==> src/rtl/shift_sequencer.sv <==
// rtl/shift_sequencer.sv - shifter Start/Done initiator: frame collection, timeout supervision, frame/overrun tracking
module shift_sequencer #(
    parameter int FRAME_LEN = 8,
    parameter int TIMEOUT   = 64
) (
    input  logic                         Clk,
    input  logic                         Reset,
    input  logic                         Enable,
    input  logic                         SampleValid,
    output logic                         Start,
    input  logic                         Done,
    output logic                         Busy,
    output logic [$clog2(FRAME_LEN)-1:0] SampleIdx,
    output logic [7:0]                   FrameCount,
    output logic                         TimeoutErr,
    output logic                         Overrun
);

    localparam int IDX_W = $clog2(FRAME_LEN);
    localparam int TMR_W = $clog2(TIMEOUT + 1);
    localparam logic [IDX_W-1:0] LAST_IDX = IDX_W'(FRAME_LEN - 1);
    localparam logic [TMR_W-1:0] LAST_TMR = TMR_W'(TIMEOUT - 1);

    typedef enum logic [1:0] {
        S_IDLE,
        S_COLLECT,
        S_REQ,
        S_WAIT
    } state_t;

    state_t           state, state_next;
    logic [TMR_W-1:0] timer, timer_next;
    logic [IDX_W-1:0] idx_next;
    logic [7:0]       count_next;
    logic             terr_next;
    logic             ovr_next;
    logic             start_next;
    logic             busy_next;

    always_ff @(posedge Clk) begin
        if (Reset) begin
            state      <= S_IDLE;
            timer      <= '0;
            SampleIdx  <= '0;
            FrameCount <= '0;
            TimeoutErr <= 1'b0;
            Overrun    <= 1'b0;
            Start      <= 1'b0;
            Busy       <= 1'b0;
        end else begin
            state      <= state_next;
            timer      <= timer_next;
            SampleIdx  <= idx_next;
            FrameCount <= count_next;
            TimeoutErr <= terr_next;
            Overrun    <= ovr_next;
            Start      <= start_next;
            Busy       <= busy_next;
        end
    end

    always_comb begin
        state_next = state;
        timer_next = timer;
        idx_next   = SampleIdx;
        count_next = FrameCount;
        terr_next  = TimeoutErr;
        ovr_next   = Overrun;

        case (state)
            S_IDLE: begin
                idx_next = '0;
                if (Enable) begin
                    state_next = S_COLLECT;
                end
            end
            S_COLLECT: begin
                // A frame-completing sample wins over Enable falling in the same cycle.
                if (SampleValid && SampleIdx == LAST_IDX) begin
                    idx_next   = '0;
                    state_next = S_REQ;
                end else if (!Enable) begin
                    idx_next   = '0;
                    state_next = S_IDLE;
                end else if (SampleValid) begin
                    idx_next = SampleIdx + 1'b1;
                end
            end
            S_REQ: begin
                if (SampleValid) begin
                    ovr_next = 1'b1;
                end
                timer_next = '0;
                state_next = S_WAIT;
            end
            S_WAIT: begin
                if (SampleValid) begin
                    ovr_next = 1'b1;
                end
                if (Done) begin
                    count_next = FrameCount + 8'd1;
                    state_next = Enable ? S_COLLECT : S_IDLE;
                end else if (timer == LAST_TMR) begin
                    terr_next  = 1'b1;
                    state_next = S_IDLE;
                end else begin
                    timer_next = timer + 1'b1;
                end
            end
            default: begin
                state_next = S_IDLE;
            end
        endcase

        // Start and Busy are registered from the next state so they line up with REQ/WAIT.
        start_next = (state_next == S_REQ);
        busy_next  = (state_next == S_REQ) || (state_next == S_WAIT);
    end

endmodule
==> config.mk <==
export PLATFORM = asap7
export DESIGN_NAME = shift_sequencer
export DESIGN_NICKNAME = d
export VERILOG_FILES = /design/src/rtl/shift_sequencer.sv
export SDC_FILE = /design/constraint.sdc
export NUM_CORES = 1
export LEC_CHECK = 0
export BUFFER_PORTS_ARGS = -buffer_cell BUFx2_ASAP7_75t_R
export CORE_ASPECT_RATIO = 2
export CORE_MARGIN = 1
export CORE_UTILIZATION = 55
export CORNER = TC
export CTS_CLUSTER_DIAMETER = 15
export CTS_CLUSTER_SIZE = 30
export DETAILED_ROUTE_END_ITERATION = 10
export GPL_ROUTABILITY_DRIVEN = 1
export PLACE_DENSITY = 0.89
export SLEW_MARGIN = 5
export SYNTH_ARGS = -nofsm -noshare
export SYNTH_HDL_FRONTEND = slang
export SYNTH_SLANG_ARGS = --single-unit
==> constraint.sdc <==
# times in ps, capacitances in fF
create_clock -name Clk -period 380 [get_ports Clk]
set_input_delay 57 -clock Clk [delete_from_list [all_inputs] [get_ports Clk]]
set_output_delay 57 -clock Clk [all_outputs]
set_load 0.5 [all_outputs]
== Word-level counts from Yosys, hierarchy flattened ==
Cells that the tools add are included.

* Bits in registers: 24
* Output and inout port bits: 15
* Bits of input ports: 5
* Word-level logic and storage cells: 47

* Eq/ne operators: 10
* Reductions and logical operators: 11
* Multiplexer cells: 14
* Add/sub/neg operators: 3
* Bitwise gates (word level): 1

{| class="wikitable"
|+ Operators by type and width
! operator !! number
|-
| 7-bit 2-to-1 mux || 2
|-
| 7-bit case mux with 2 select lines || 1
|-
| 2-bit 2-to-1 mux || 5
|-
| 3-bit 2-to-1 mux || 3
|-
| 8-bit by 1-bit adder with 8-bit output (second input constant) || 1
|-
| 2-bit equality test (second input constant) || 4
|-
| 2-bit case mux with 4 select lines || 1
|-
| 7-bit by 1-bit adder with 7-bit output (second input constant) || 1
|-
| 7-bit by 6-bit equality test with 1-bit output (second input constant) || 1
|-
| 3-bit case mux with 2 select lines || 1
|-
| 2-bit AND reduction || 3
|-
| 3-bit AND reduction || 2
|-
| 2-bit inequality test (second input constant) || 2
|-
| 4-bit inequality test (second input constant) || 1
|-
| 2-bit nonzero test || 2
|-
| 3-bit by 1-bit adder with 3-bit output (second input constant) || 1
|-
| 3-bit equality test (second input constant) || 1
|-
| 2-bit by 1-bit equality test with 1-bit output (second input constant) || 1
|-
| 2-bit zero test || 1
|-
| 2-bit OR reduction || 1
|-
| 1-bit logical AND || 1
|-
| 1-bit logical OR || 1
|-
| 1-bit 2-to-1 mux || 1
|-
| 1-bit NOT || 1
|}

== Logic depth before layout (Yosys ltp) ==
Gate-level depths: netlist of the first run.

* Depth in word-level cells: 6
* Gate-level depth with buffers: 5
* Depth with buffers taken out: 4

== Least setup slack after synthesis of the first run ==
No wires, ideal clock.

* Path kind: reg-to-reg
* Start: register timer[0]
* End: register TimeoutErr
* Setup time: 21.4 ps
* Data required time: 358.6 ps
* Path slack: 142.0 ps
* Clock period less this slack: 238.0 ps
* Path buffers: 1
* Stages on the path, launching flop included: 6
* Data arrival time: 216.7 ps
* Path through: DFFHQNx1 > BUFx6f > OR3x2 > OR5x1 > OR3x1 > AOI21x1

* Longest elaborated chain between the ends: 2

{| class="wikitable"
|+ Ends and longest elaborated chain
! element !! RTL line !! text
|-
| start, declared || 32 || <nowiki>logic [TMR_W-1:0] timer, timer_next;</nowiki>
|-
| start signal, assigned || 52 || <nowiki>timer <= timer_next;</nowiki>
|-
| 7-bit by 6-bit equality test with 1-bit output || 103 || <nowiki>end else if (timer == LAST_TMR) begin</nowiki>
|-
| 3-bit AND reduction (no line) || - ||
|-
| end signal, assigned || 55 || <nowiki>TimeoutErr <= terr_next;</nowiki>
|-
| end, declared || 15 || <nowiki>output logic TimeoutErr,</nowiki>
|}

Every way passes these cells.
A chain may end at the register's enable or synchronous reset.

== Worst setup path in the final report of the first run ==
* Start: register state[0]
* End: register FrameCount[7]

* Longest elaborated chain between the ends: 2

{| class="wikitable"
|+ Ends and longest elaborated chain
! element !! RTL line !! text
|-
| start, declared || 31 || <nowiki>state_t state, state_next;</nowiki>
|-
| start signal, assigned || 51 || <nowiki>state <= state_next;</nowiki>
|-
| 2-bit equality test || 70 || <nowiki>case (state)</nowiki>
|-
| 2-bit AND reduction (no line) || - ||
|-
| end signal, assigned || 54 || <nowiki>FrameCount <= count_next;</nowiki>
|-
| end, declared || 14 || <nowiki>output logic [7:0] FrameCount,</nowiki>
|}

Every way passes these cells.

==> impl_metrics.toml, run 1 <==
[place]
dp_cells = 213
dp_hpwl_um = 259.9
place.gp.congestion = 0.5271
dp_slack_ps = 117.4
place_area_um2 = 20.82
portBuffers = 19

[logic_synthesis]
netlist_top_cells_count = "INVx1, DFFHQNx1, AND2x2, OR3x1"
yosys-top-cells-area = "DFFHQNx1, AOI211x1, INVx1"
synth_adder_area_share = 0
synth_compound_area_frac = 0.2188
synth_area_um2 = 18.25
ys_warn_count = 1
synth_comb_area_leader = "simple AND/OR/NAND/NOR gates"
ys_ff_latch = 23
synth_nets = 147
syn-instance-count = 142
yosysMostFrequentCell = "INVx1"
synthFlopType = "DFFHQNx1"
synth-xor-area-share = 0.03514
synth_cell_types = 27
synth_top_area_share = 0.3674
yosys.area.top_type = "DFFHQNx1"
syn_avg_cell_area_um2 = 0.1285
synthArstFlopShare = 0
yosys.area_share.simple = 0.2899
yosysSeqAreaShare = 0.3674

[clock_network]
cts_buffer_depth = 2
cts_made_buffers = 3
root_buffer = "BUFx2"
postCtsHoldBufs = 0
cts_setup_buffers = 0
cts_resized = 0
cts_tree = "done"
cts.clk_slew.worst_paths_ps = 38
clock_latency_ps = 48
cts.sinks = 23
htreeDepth = 1

[layout]
final_nets = 165
stdcell_area_um2 = 21.11
diodes = 0
fin_cells = 217
area_growth_pct = 15.66
fillCellCount = 161
ff_latch_area_um2 = 6.707
post-route-util = 0.6747
drive_gt1_frac = 0.3333
multiInputGateArea_um2 = 9.929

[sta]
clock.fmax_ghz = 3.735
fin_ws_ps = 112.3
grt_setup_unrepaired = "false"
setup_viol = 0
worst-slew-pin-transition_ps = 88.97
tns_ps = 0
maxSlewViolCount = 0
hold_slack_ps = 39.02
hold_viol = 0
final.setup_skew_ps = 5.192
fin_crit_ps = 267.7
min_period_over_period = 0.7046
relSlewSlack = 0.7220

[routing]
drc = 0
final_antenna_net_count = 0
drt-pass1-iter-count = 2
drt_iter0_drc = 11
routedWlPerCell_um = 1.465
routed_via_density = 5.770
vias = 1252
wl_um = 318

[critical_path]
reg2reg_depth = 4
end_kind = "register"
crit_fanout = 9
critPathKind = "reg2reg"
crit_required_ps = 418
startpoint_type = "register"
arrival_ps = 306

[min_path]
min_path_type = "in2reg"
hold_depth = 3

[floorplan]
core_area_um2 = 31.29
fp.dieW_um = 6.073
ios = 20
dieArea_um2 = 61.62
die_h_um = 10.15
initial_core_util = 0.5834
rows = 29

[grt]
grt_max_degree = 19
gr-usage-all-layers = 0.06737
overflow = 0
grt_pass1_vias = 1294
grt_pass1_wl_um = 534

[power]
switchingPower_uw = 25.71
power.share.switching = 0.2326
clkPwrFrac = 0.284
p_total_uw = 110.5
ir_worst_vdd_v = 0.001541
p_comb_frac = 0.059
intPower_uw = 84.81
leakagePower_nw = 18.36
pwr_density_cell_nw_per_um2 = 5236
power_frac_seq = 0.658

[run_status]
status = "completed"

[job]
cap_viol_max_count = 0
==> power groups by stage <==
stage	combinational, mW	clock [mW]	sequential [mW]
after global routing	0.00682	0.0330	0.0727
final	0.00650	0.0313	0.0727
after detailed placement	0.00647	0	0.0759
after global placement	0.00641	0	0.0759
after CTS	0.00649	0.0315	0.0727
after floorplan	0.00582	0	0.0751
==> path summary, 6_finish.rpt <==
check                                 from             to  slack [ps]
worst max-delay path              state[0]  FrameCount[7]         112
worst min-delay path                  Done     TimeoutErr          39
worst max register to register    state[0]  FrameCount[7]         112
worst min register to register  TimeoutErr     TimeoutErr          53
==> metal layers <==
metal  routed length [um]  part of all wire  GRT usage
M7                      0                 0          0
M6                      0                 0          0
M5                     11             0.035    0.02190
M4                     16             0.050    0.01934
M3                    190              0.60     0.1656
M2                    100              0.31     0.1132
==> cells in the final DEF, fill, tap and decap left out, drive strengths merged, types with 3 or more instances in the layout <==
cell type and count:
INV 25, DFFHQN 23, OAI22 4, OR3 9
AND2 8, XNOR2 4, NAND2 3, OAI21 6
OR2 7, AO21 5, OR4 7, BUF 23
NOR2 7, AND3 7, OA211 3, AOI211 6
==> logic make-up after synthesis <==
kind of cell | count (synthesis)
AOI/OAI and AO/OA | 30
xor gates and xnor gates | 4
buffers and inverters | 31
DFF | 23
and+or+nand+nor | 54
==> final cells by class <==
cell class / count / area share
Clock buffer: 4 / 0.01381
Multi-Input combinational cell: 88 / 0.4703
Inverter: 25 / 0.05249
Tap cell: 58 / 0.08011
Timing Repair Buffer: 19 / 0.06561
Sequential cell: 23 / 0.3177
==> worst max-delay path: stages (launching register included) <==
cell,delay (ps)
DFFHQNx1,91
OR2x2,44
OR4x1,59
OR4x1,47
NAND2x1,14
==> flip-flops by register name, summed over array words and instances, names as in the netlist <==
signal / count
timer: 7
SampleIdx: 3
Overrun: 1
FrameCount: 8
Busy: 1
TimeoutErr: 1
state: 1
Start: 1
Power figures use the tool's default switching activity.
==> run 2, diff against run 1 <==
==> constraint.sdc (replaced) <==
# times in ps, capacitances in fF
create_clock -name Clk -period 272 [get_ports Clk]
set_input_delay 40.8 -clock Clk [delete_from_list [all_inputs] [get_ports Clk]]
set_output_delay 40.8 -clock Clk [all_outputs]
set_load 0.5 [all_outputs]
==> run 2 against run 1 <==
Net effect: sequential power increased by 39%; maximum frequency is 11% higher; count of clock-buffer cells in the layout is the same; clock skew fell by 0.57 ps; critical path type unchanged; largest cell class unchanged; largest power group unchanged.
==> impl_metrics.toml, run 2 (synthesis results as in run 1) <==
[run_status]
status = "completed"

[min_path]
hold_depth = 3
hold_end = "TimeoutErr"
hold_start = "Done"
min_path_type = "in2reg"

[layout]
largestRegisters = "FrameCount: 8 flops, timer: 7 flops, SampleIdx: 3 flops"
final_nets = 171
diodes = 0
post-route-util = 0.6915
top_register = "FrameCount"
area_growth_pct = 18.53
largest_register_ffs = 8
drive_gt1_frac = 0.3576
final_cell_mix = "INVx1, DFFHQNx1, BUFx2"
final_common_cell = "INVx1"

[floorplan]
fp.dieW_um = 6.073
ios = 20
die_h_um = 10.15
core_area_um2 = 31.29
dieArea_um2 = 61.62
initial_core_util = 0.5834
rows = 29

[routing]
drt-pass1-iter-count = 2
routedWlPerCell_um = 1.444
vias = 1313
wl_um = 322
drt_iter0_drc = 15
drc = 0
routed_via_density = 5.888
final_antenna_net_count = 0

[grt]
overflow = 0
grt_max_degree = 18
gr-usage-all-layers = 0.06750
grt_pass1_wl_um = 534
grt_pass1_vias = 1343

[clock_network]
cts_resized = 0
cts_tree = "done"
htreeDepth = 1
cts.sinks = 23
cts.clk_slew.worst_paths_ps = 38
cts_buffer_depth = 2
cts_made_buffers = 3
root_buffer = "BUFx2"
postCtsHoldBufs = 0
clock_latency_ps = 48
cts_setup_buffers = 0

[sta]
maxSlewViolCount = 0
fin_crit_ps = 241.6
tns_ps = 0
relSlewSlack = 0.8039
grt_setup_unrepaired = "false"
worst-slew-pin-transition_ps = 62.74
final.setup_skew_ps = 4.622
setup_viol = 0
min_period_over_period = 0.8881
hold_viol = 0
clock.fmax_ghz = 4.140

[power]
intPower_uw = 119.2
leakagePower_nw = 19.43
power_frac_seq = 0.645
ir_worst_vdd_v = 0.002481
clkPwrFrac = 0.284
p_comb_frac = 0.070
pwr_density_cell_nw_per_um2 = 7199
switchingPower_uw = 36.58
power.share.switching = 0.2349

[place]
place.gp.congestion = 0.5694
dp_hpwl_um = 257.1
portBuffers = 19

[critical_path]
end_kind = "register"
critPathKind = "reg2reg"
crit_required_ps = 307
rr_startpoint = "FrameCount[2]"
r2r-end = "FrameCount[7]"
rrSetupSlack_ps = 30
startpoint_type = "register"
crit_fanout = 6
reg2reg_depth = 4
arrival_ps = 277

[job]
cap_viol_max_count = 0
run 2: changes by cell type in the layout (fill, tap and decap cells not counted), sizes merged:
cell | previous run | this run
BUF | 23 | 29
run 2: power groups by stage:
stage | combinational (mW) | sequential, mW | clock [mW]
6_report | 0.0110 | 0.101 | 0.0442
5_1_grt | 0.0115 | 0.101 | 0.0469
3_5_place_dp | 0.0109 | 0.105 | 0
3_3_place_gp | 0.0107 | 0.105 | 0
4_1_cts | 0.0110 | 0.101 | 0.0450
2_1_floorplan | 0.00813 | 0.105 | 0
run 2: final cells by class:
cell class / count / area [um^2]
multi-input combinational: 88 / 9.929
fill: 155 / 9.652
sequential: 23 / 6.707
timing repair buffer: 25 / 1.910
tap: 58 / 1.691
inverter: 25 / 1.108
clock buffer: 4 / 0.2916
run 2: per-layer routing:
metal / track usage / wire, um / up-vias
M7: 0 / 0 / -
M6: 0 / 0 / 0
M5: 0.02396 / 11 / 0
M4: 0.01934 / 18 / 15
M3: 0.1620 / 189 / 52
M2: 0.1165 / 104 / 718
M1: - / - / 528
run 2: worst max-delay path by stage:
stage | from | cells past startpoint | to
finish | FrameCount[2] | 4 | FrameCount[7]
detailed placement | FrameCount[2] | 4 | FrameCount[7]
CTS | FrameCount[2] | 4 | FrameCount[7]
floorplan | timer[0] | 5 | TimeoutErr
global route | FrameCount[2] | 4 | FrameCount[7]
global placement | FrameCount[2] | 4 | FrameCount[7]
run 2: per-stage QoR:
stage	hold WS, ps	instances	instance area [um^2]	worst slack [ps]	power (mW)
5_1_grt	22.42	223	21.64	25.09	0.1589
3_3_place_gp	53.46	219	21.35	39.58	0.1159
4_1_cts	22.10	223	21.64	32.51	0.1566
6_report	22.56	223	21.64	30.44	0.1558
3_5_place_dp	54.13	219	21.35	34.66	0.1161
2_1_floorplan	51.92	142	18.25	33.95	0.1131
run 2: worst max-delay path: stages, from the launching register on:
cell      delay [ps]
DFFHQNx1          70
OR4x1             41
OR4x1             57
OR4x1             47
NAND2x1           13
==> run 3, diff against run 2 <==
--- a/config.mk
+++ b/config.mk
@@ -6,15 +6,17 @@
 export NUM_CORES = 1
 export LEC_CHECK = 0
 export BUFFER_PORTS_ARGS = -buffer_cell BUFx2_ASAP7_75t_R
+export CELL_PAD_IN_SITES_DETAIL_PLACEMENT = 1
+export CELL_PAD_IN_SITES_GLOBAL_PLACEMENT = 2
 export CORE_ASPECT_RATIO = 2
 export CORE_MARGIN = 1
-export CORE_UTILIZATION = 55
+export CORE_UTILIZATION = 37
 export CORNER = TC
 export CTS_CLUSTER_DIAMETER = 15
 export CTS_CLUSTER_SIZE = 30
 export DETAILED_ROUTE_END_ITERATION = 10
 export GPL_ROUTABILITY_DRIVEN = 1
-export PLACE_DENSITY = 0.89
+export PLACE_DENSITY = 0.91
 export SLEW_MARGIN = 5
 export SYNTH_ARGS = -nofsm -noshare
 export SYNTH_HDL_FRONTEND = slang
==> run 3 against run 2 <==
Net effect: sequential power about the same; sequential cell count unchanged; register-to-register slack better by 4 ps; routed wire length up 13%; cell count increased by 6.3%; worst setup slack improved by 4.3 ps; critical endpoint is now timer[0]; largest cell class unchanged.
==> impl_metrics.toml, run 3 (synthesis results as in run 1) <==
[power]
leakagePower_nw = 19.66
switchingPower_uw = 38.88
ir_worst_vdd_v = 0.002428
power.share.switching = 0.2290
power_frac_seq = 0.592
p_comb_frac = 0.065
intPower_uw = 130.9
pwr_density_cell_nw_per_um2 = 7656
clkPwrFrac = 0.343

[place]
place.gp.congestion = 0.5222
portBuffers = 19
dp_hpwl_um = 295.7
dp_cells = 233

[routing]
vias = 1273
wl_m4_um = 9
drc = 0
drt-pass1-iter-count = 2
drt-m2-wl_um = 113
route.m3.wl_um = 226
routed_via_density = 5.371
final_antenna_net_count = 0
routedWlPerCell_um = 1.540
wl_um = 365
drt_iter0_drc = 18

[floorplan]
ios = 20
die_h_um = 11.93
rows = 36
core_area_um2 = 47.76
dieArea_um2 = 83.12
fp.dieW_um = 6.966
initial_core_util = 0.3822

[grt]
grt_max_degree = 18
grt_pass1_wl_um = 604
grt_pass1_vias = 1437
gr-usage-all-layers = 0.05623
overflow = 0

[min_path]
min_path_type = "in2reg"
hold_start = "Done"
hold_depth = 3

[sta]
clock.fmax_ghz = 4.215
grt_setup_unrepaired = "false"
final.setup_skew_ps = 4.053
hold_viol = 0
maxSlewViolCount = 0
tns_ps = 0
fin_crit_ps = 237.3
relSlewSlack = 0.8003
min_period_over_period = 0.8723
worst-slew-pin-transition_ps = 63.89
setup_viol = 0

[clock_network]
root_buffer = "BUFx2"
cts.sinks = 23
cts_resized = 0
cts_made_buffers = 3
cts_buffer_depth = 2
htreeDepth = 1
cts.clk_slew.worst_paths_ps = 41
postCtsHoldBufs = 0
cts_setup_buffers = 0
clock_latency_ps = 49
cts_tree = "done"

[layout]
final_nets = 171
area_growth_pct = 21.49
fillCellCount = 342
top_register = "FrameCount"
largestRegisters = "FrameCount: 8 flops, timer: 7 flops, SampleIdx: 3 flops"
final_cell_mix = "INVx1, DFFHQNx1, BUFx2"
drive_gt1_frac = 0.3576
diodes = 0
largest_register_ffs = 8
fin_cells = 237
final_common_cell = "INVx1"

[critical_path]
crit_required_ps = 322
arrival_ps = 287
rr_startpoint = "timer[0]"
startpoint_type = "register"
crit_fanout = 6
reg2reg_depth = 4
end_kind = "register"
critPathKind = "reg2reg"
cp-startpoint = "timer[0]"

[run_status]
status = "completed"

[job]
cap_viol_max_count = 0
run 3: worst paths after layout:
| path | slack, ps | endpoint |
|---|---|---|
| hold / removal | 21 | TimeoutErr |
| setup reg to reg | 35 | timer[0] |
| hold reg to reg | 53 | TimeoutErr |
| setup / recovery | 35 | timer[0] |
run 3: metrics by stage:
stage / power (mW) / setup slack [ps] / hold WS, ps / area, um^2 / utilization
final: 0.1698 / 34.73 / 21.11 / 22.18 / 0.4643
after floorplan: 0.1131 / 33.95 / 51.92 / 18.25 / -
after CTS: 0.1707 / 35.60 / 20.34 / 22.18 / 0.4643
after global placement: 0.1160 / 38.77 / 53.65 / 21.75 / 0.4554
after global routing: 0.1738 / 30.30 / 20.02 / 22.18 / 0.4643
after detailed placement: 0.1162 / 36.01 / 53.76 / 21.75 / 0.4554
run 3: final cells by class:
cell class              count  area, um^2  share of cell area
multi-input cells          88       9.929              0.4477
repair buffers             25       1.910             0.08613
inverters                  25       1.108             0.04997
clock buffers               4      0.4228             0.01907
flip-flops and latches     23       6.707              0.3024
well taps                  72       2.100             0.09467
run 3: metal layers:
metal,up-vias,GRT usage,share of wire
M7,-,0,0
M3,24,0.1475,0.62
M5,0,0.01969,0.041
M4,15,0.01383,0.025
M1,528,-,-
M6,0,0,0
M2,706,0.08486,0.31
run 3: power by group through the flow:
| stage | combinational, mW | clock [mW] | sequential, mW |
|---|---|---|---|
| 2_1_floorplan | 0.00813 | 0 | 0.105 |
| 3_3_place_gp | 0.0109 | 0 | 0.105 |
| 3_5_place_dp | 0.0110 | 0 | 0.105 |
| 4_1_cts | 0.0111 | 0.0592 | 0.100 |
| 5_1_grt | 0.0116 | 0.0618 | 0.101 |
| 6_report | 0.0110 | 0.0583 | 0.100 |
run 3: worst max-delay path, cell delays in order, from the launching register on:
cell and delay [ps]:
DFFHQNx1 62, OR3x2 46, OR5x1 62, NAND3x2 38, AOI211x1 27
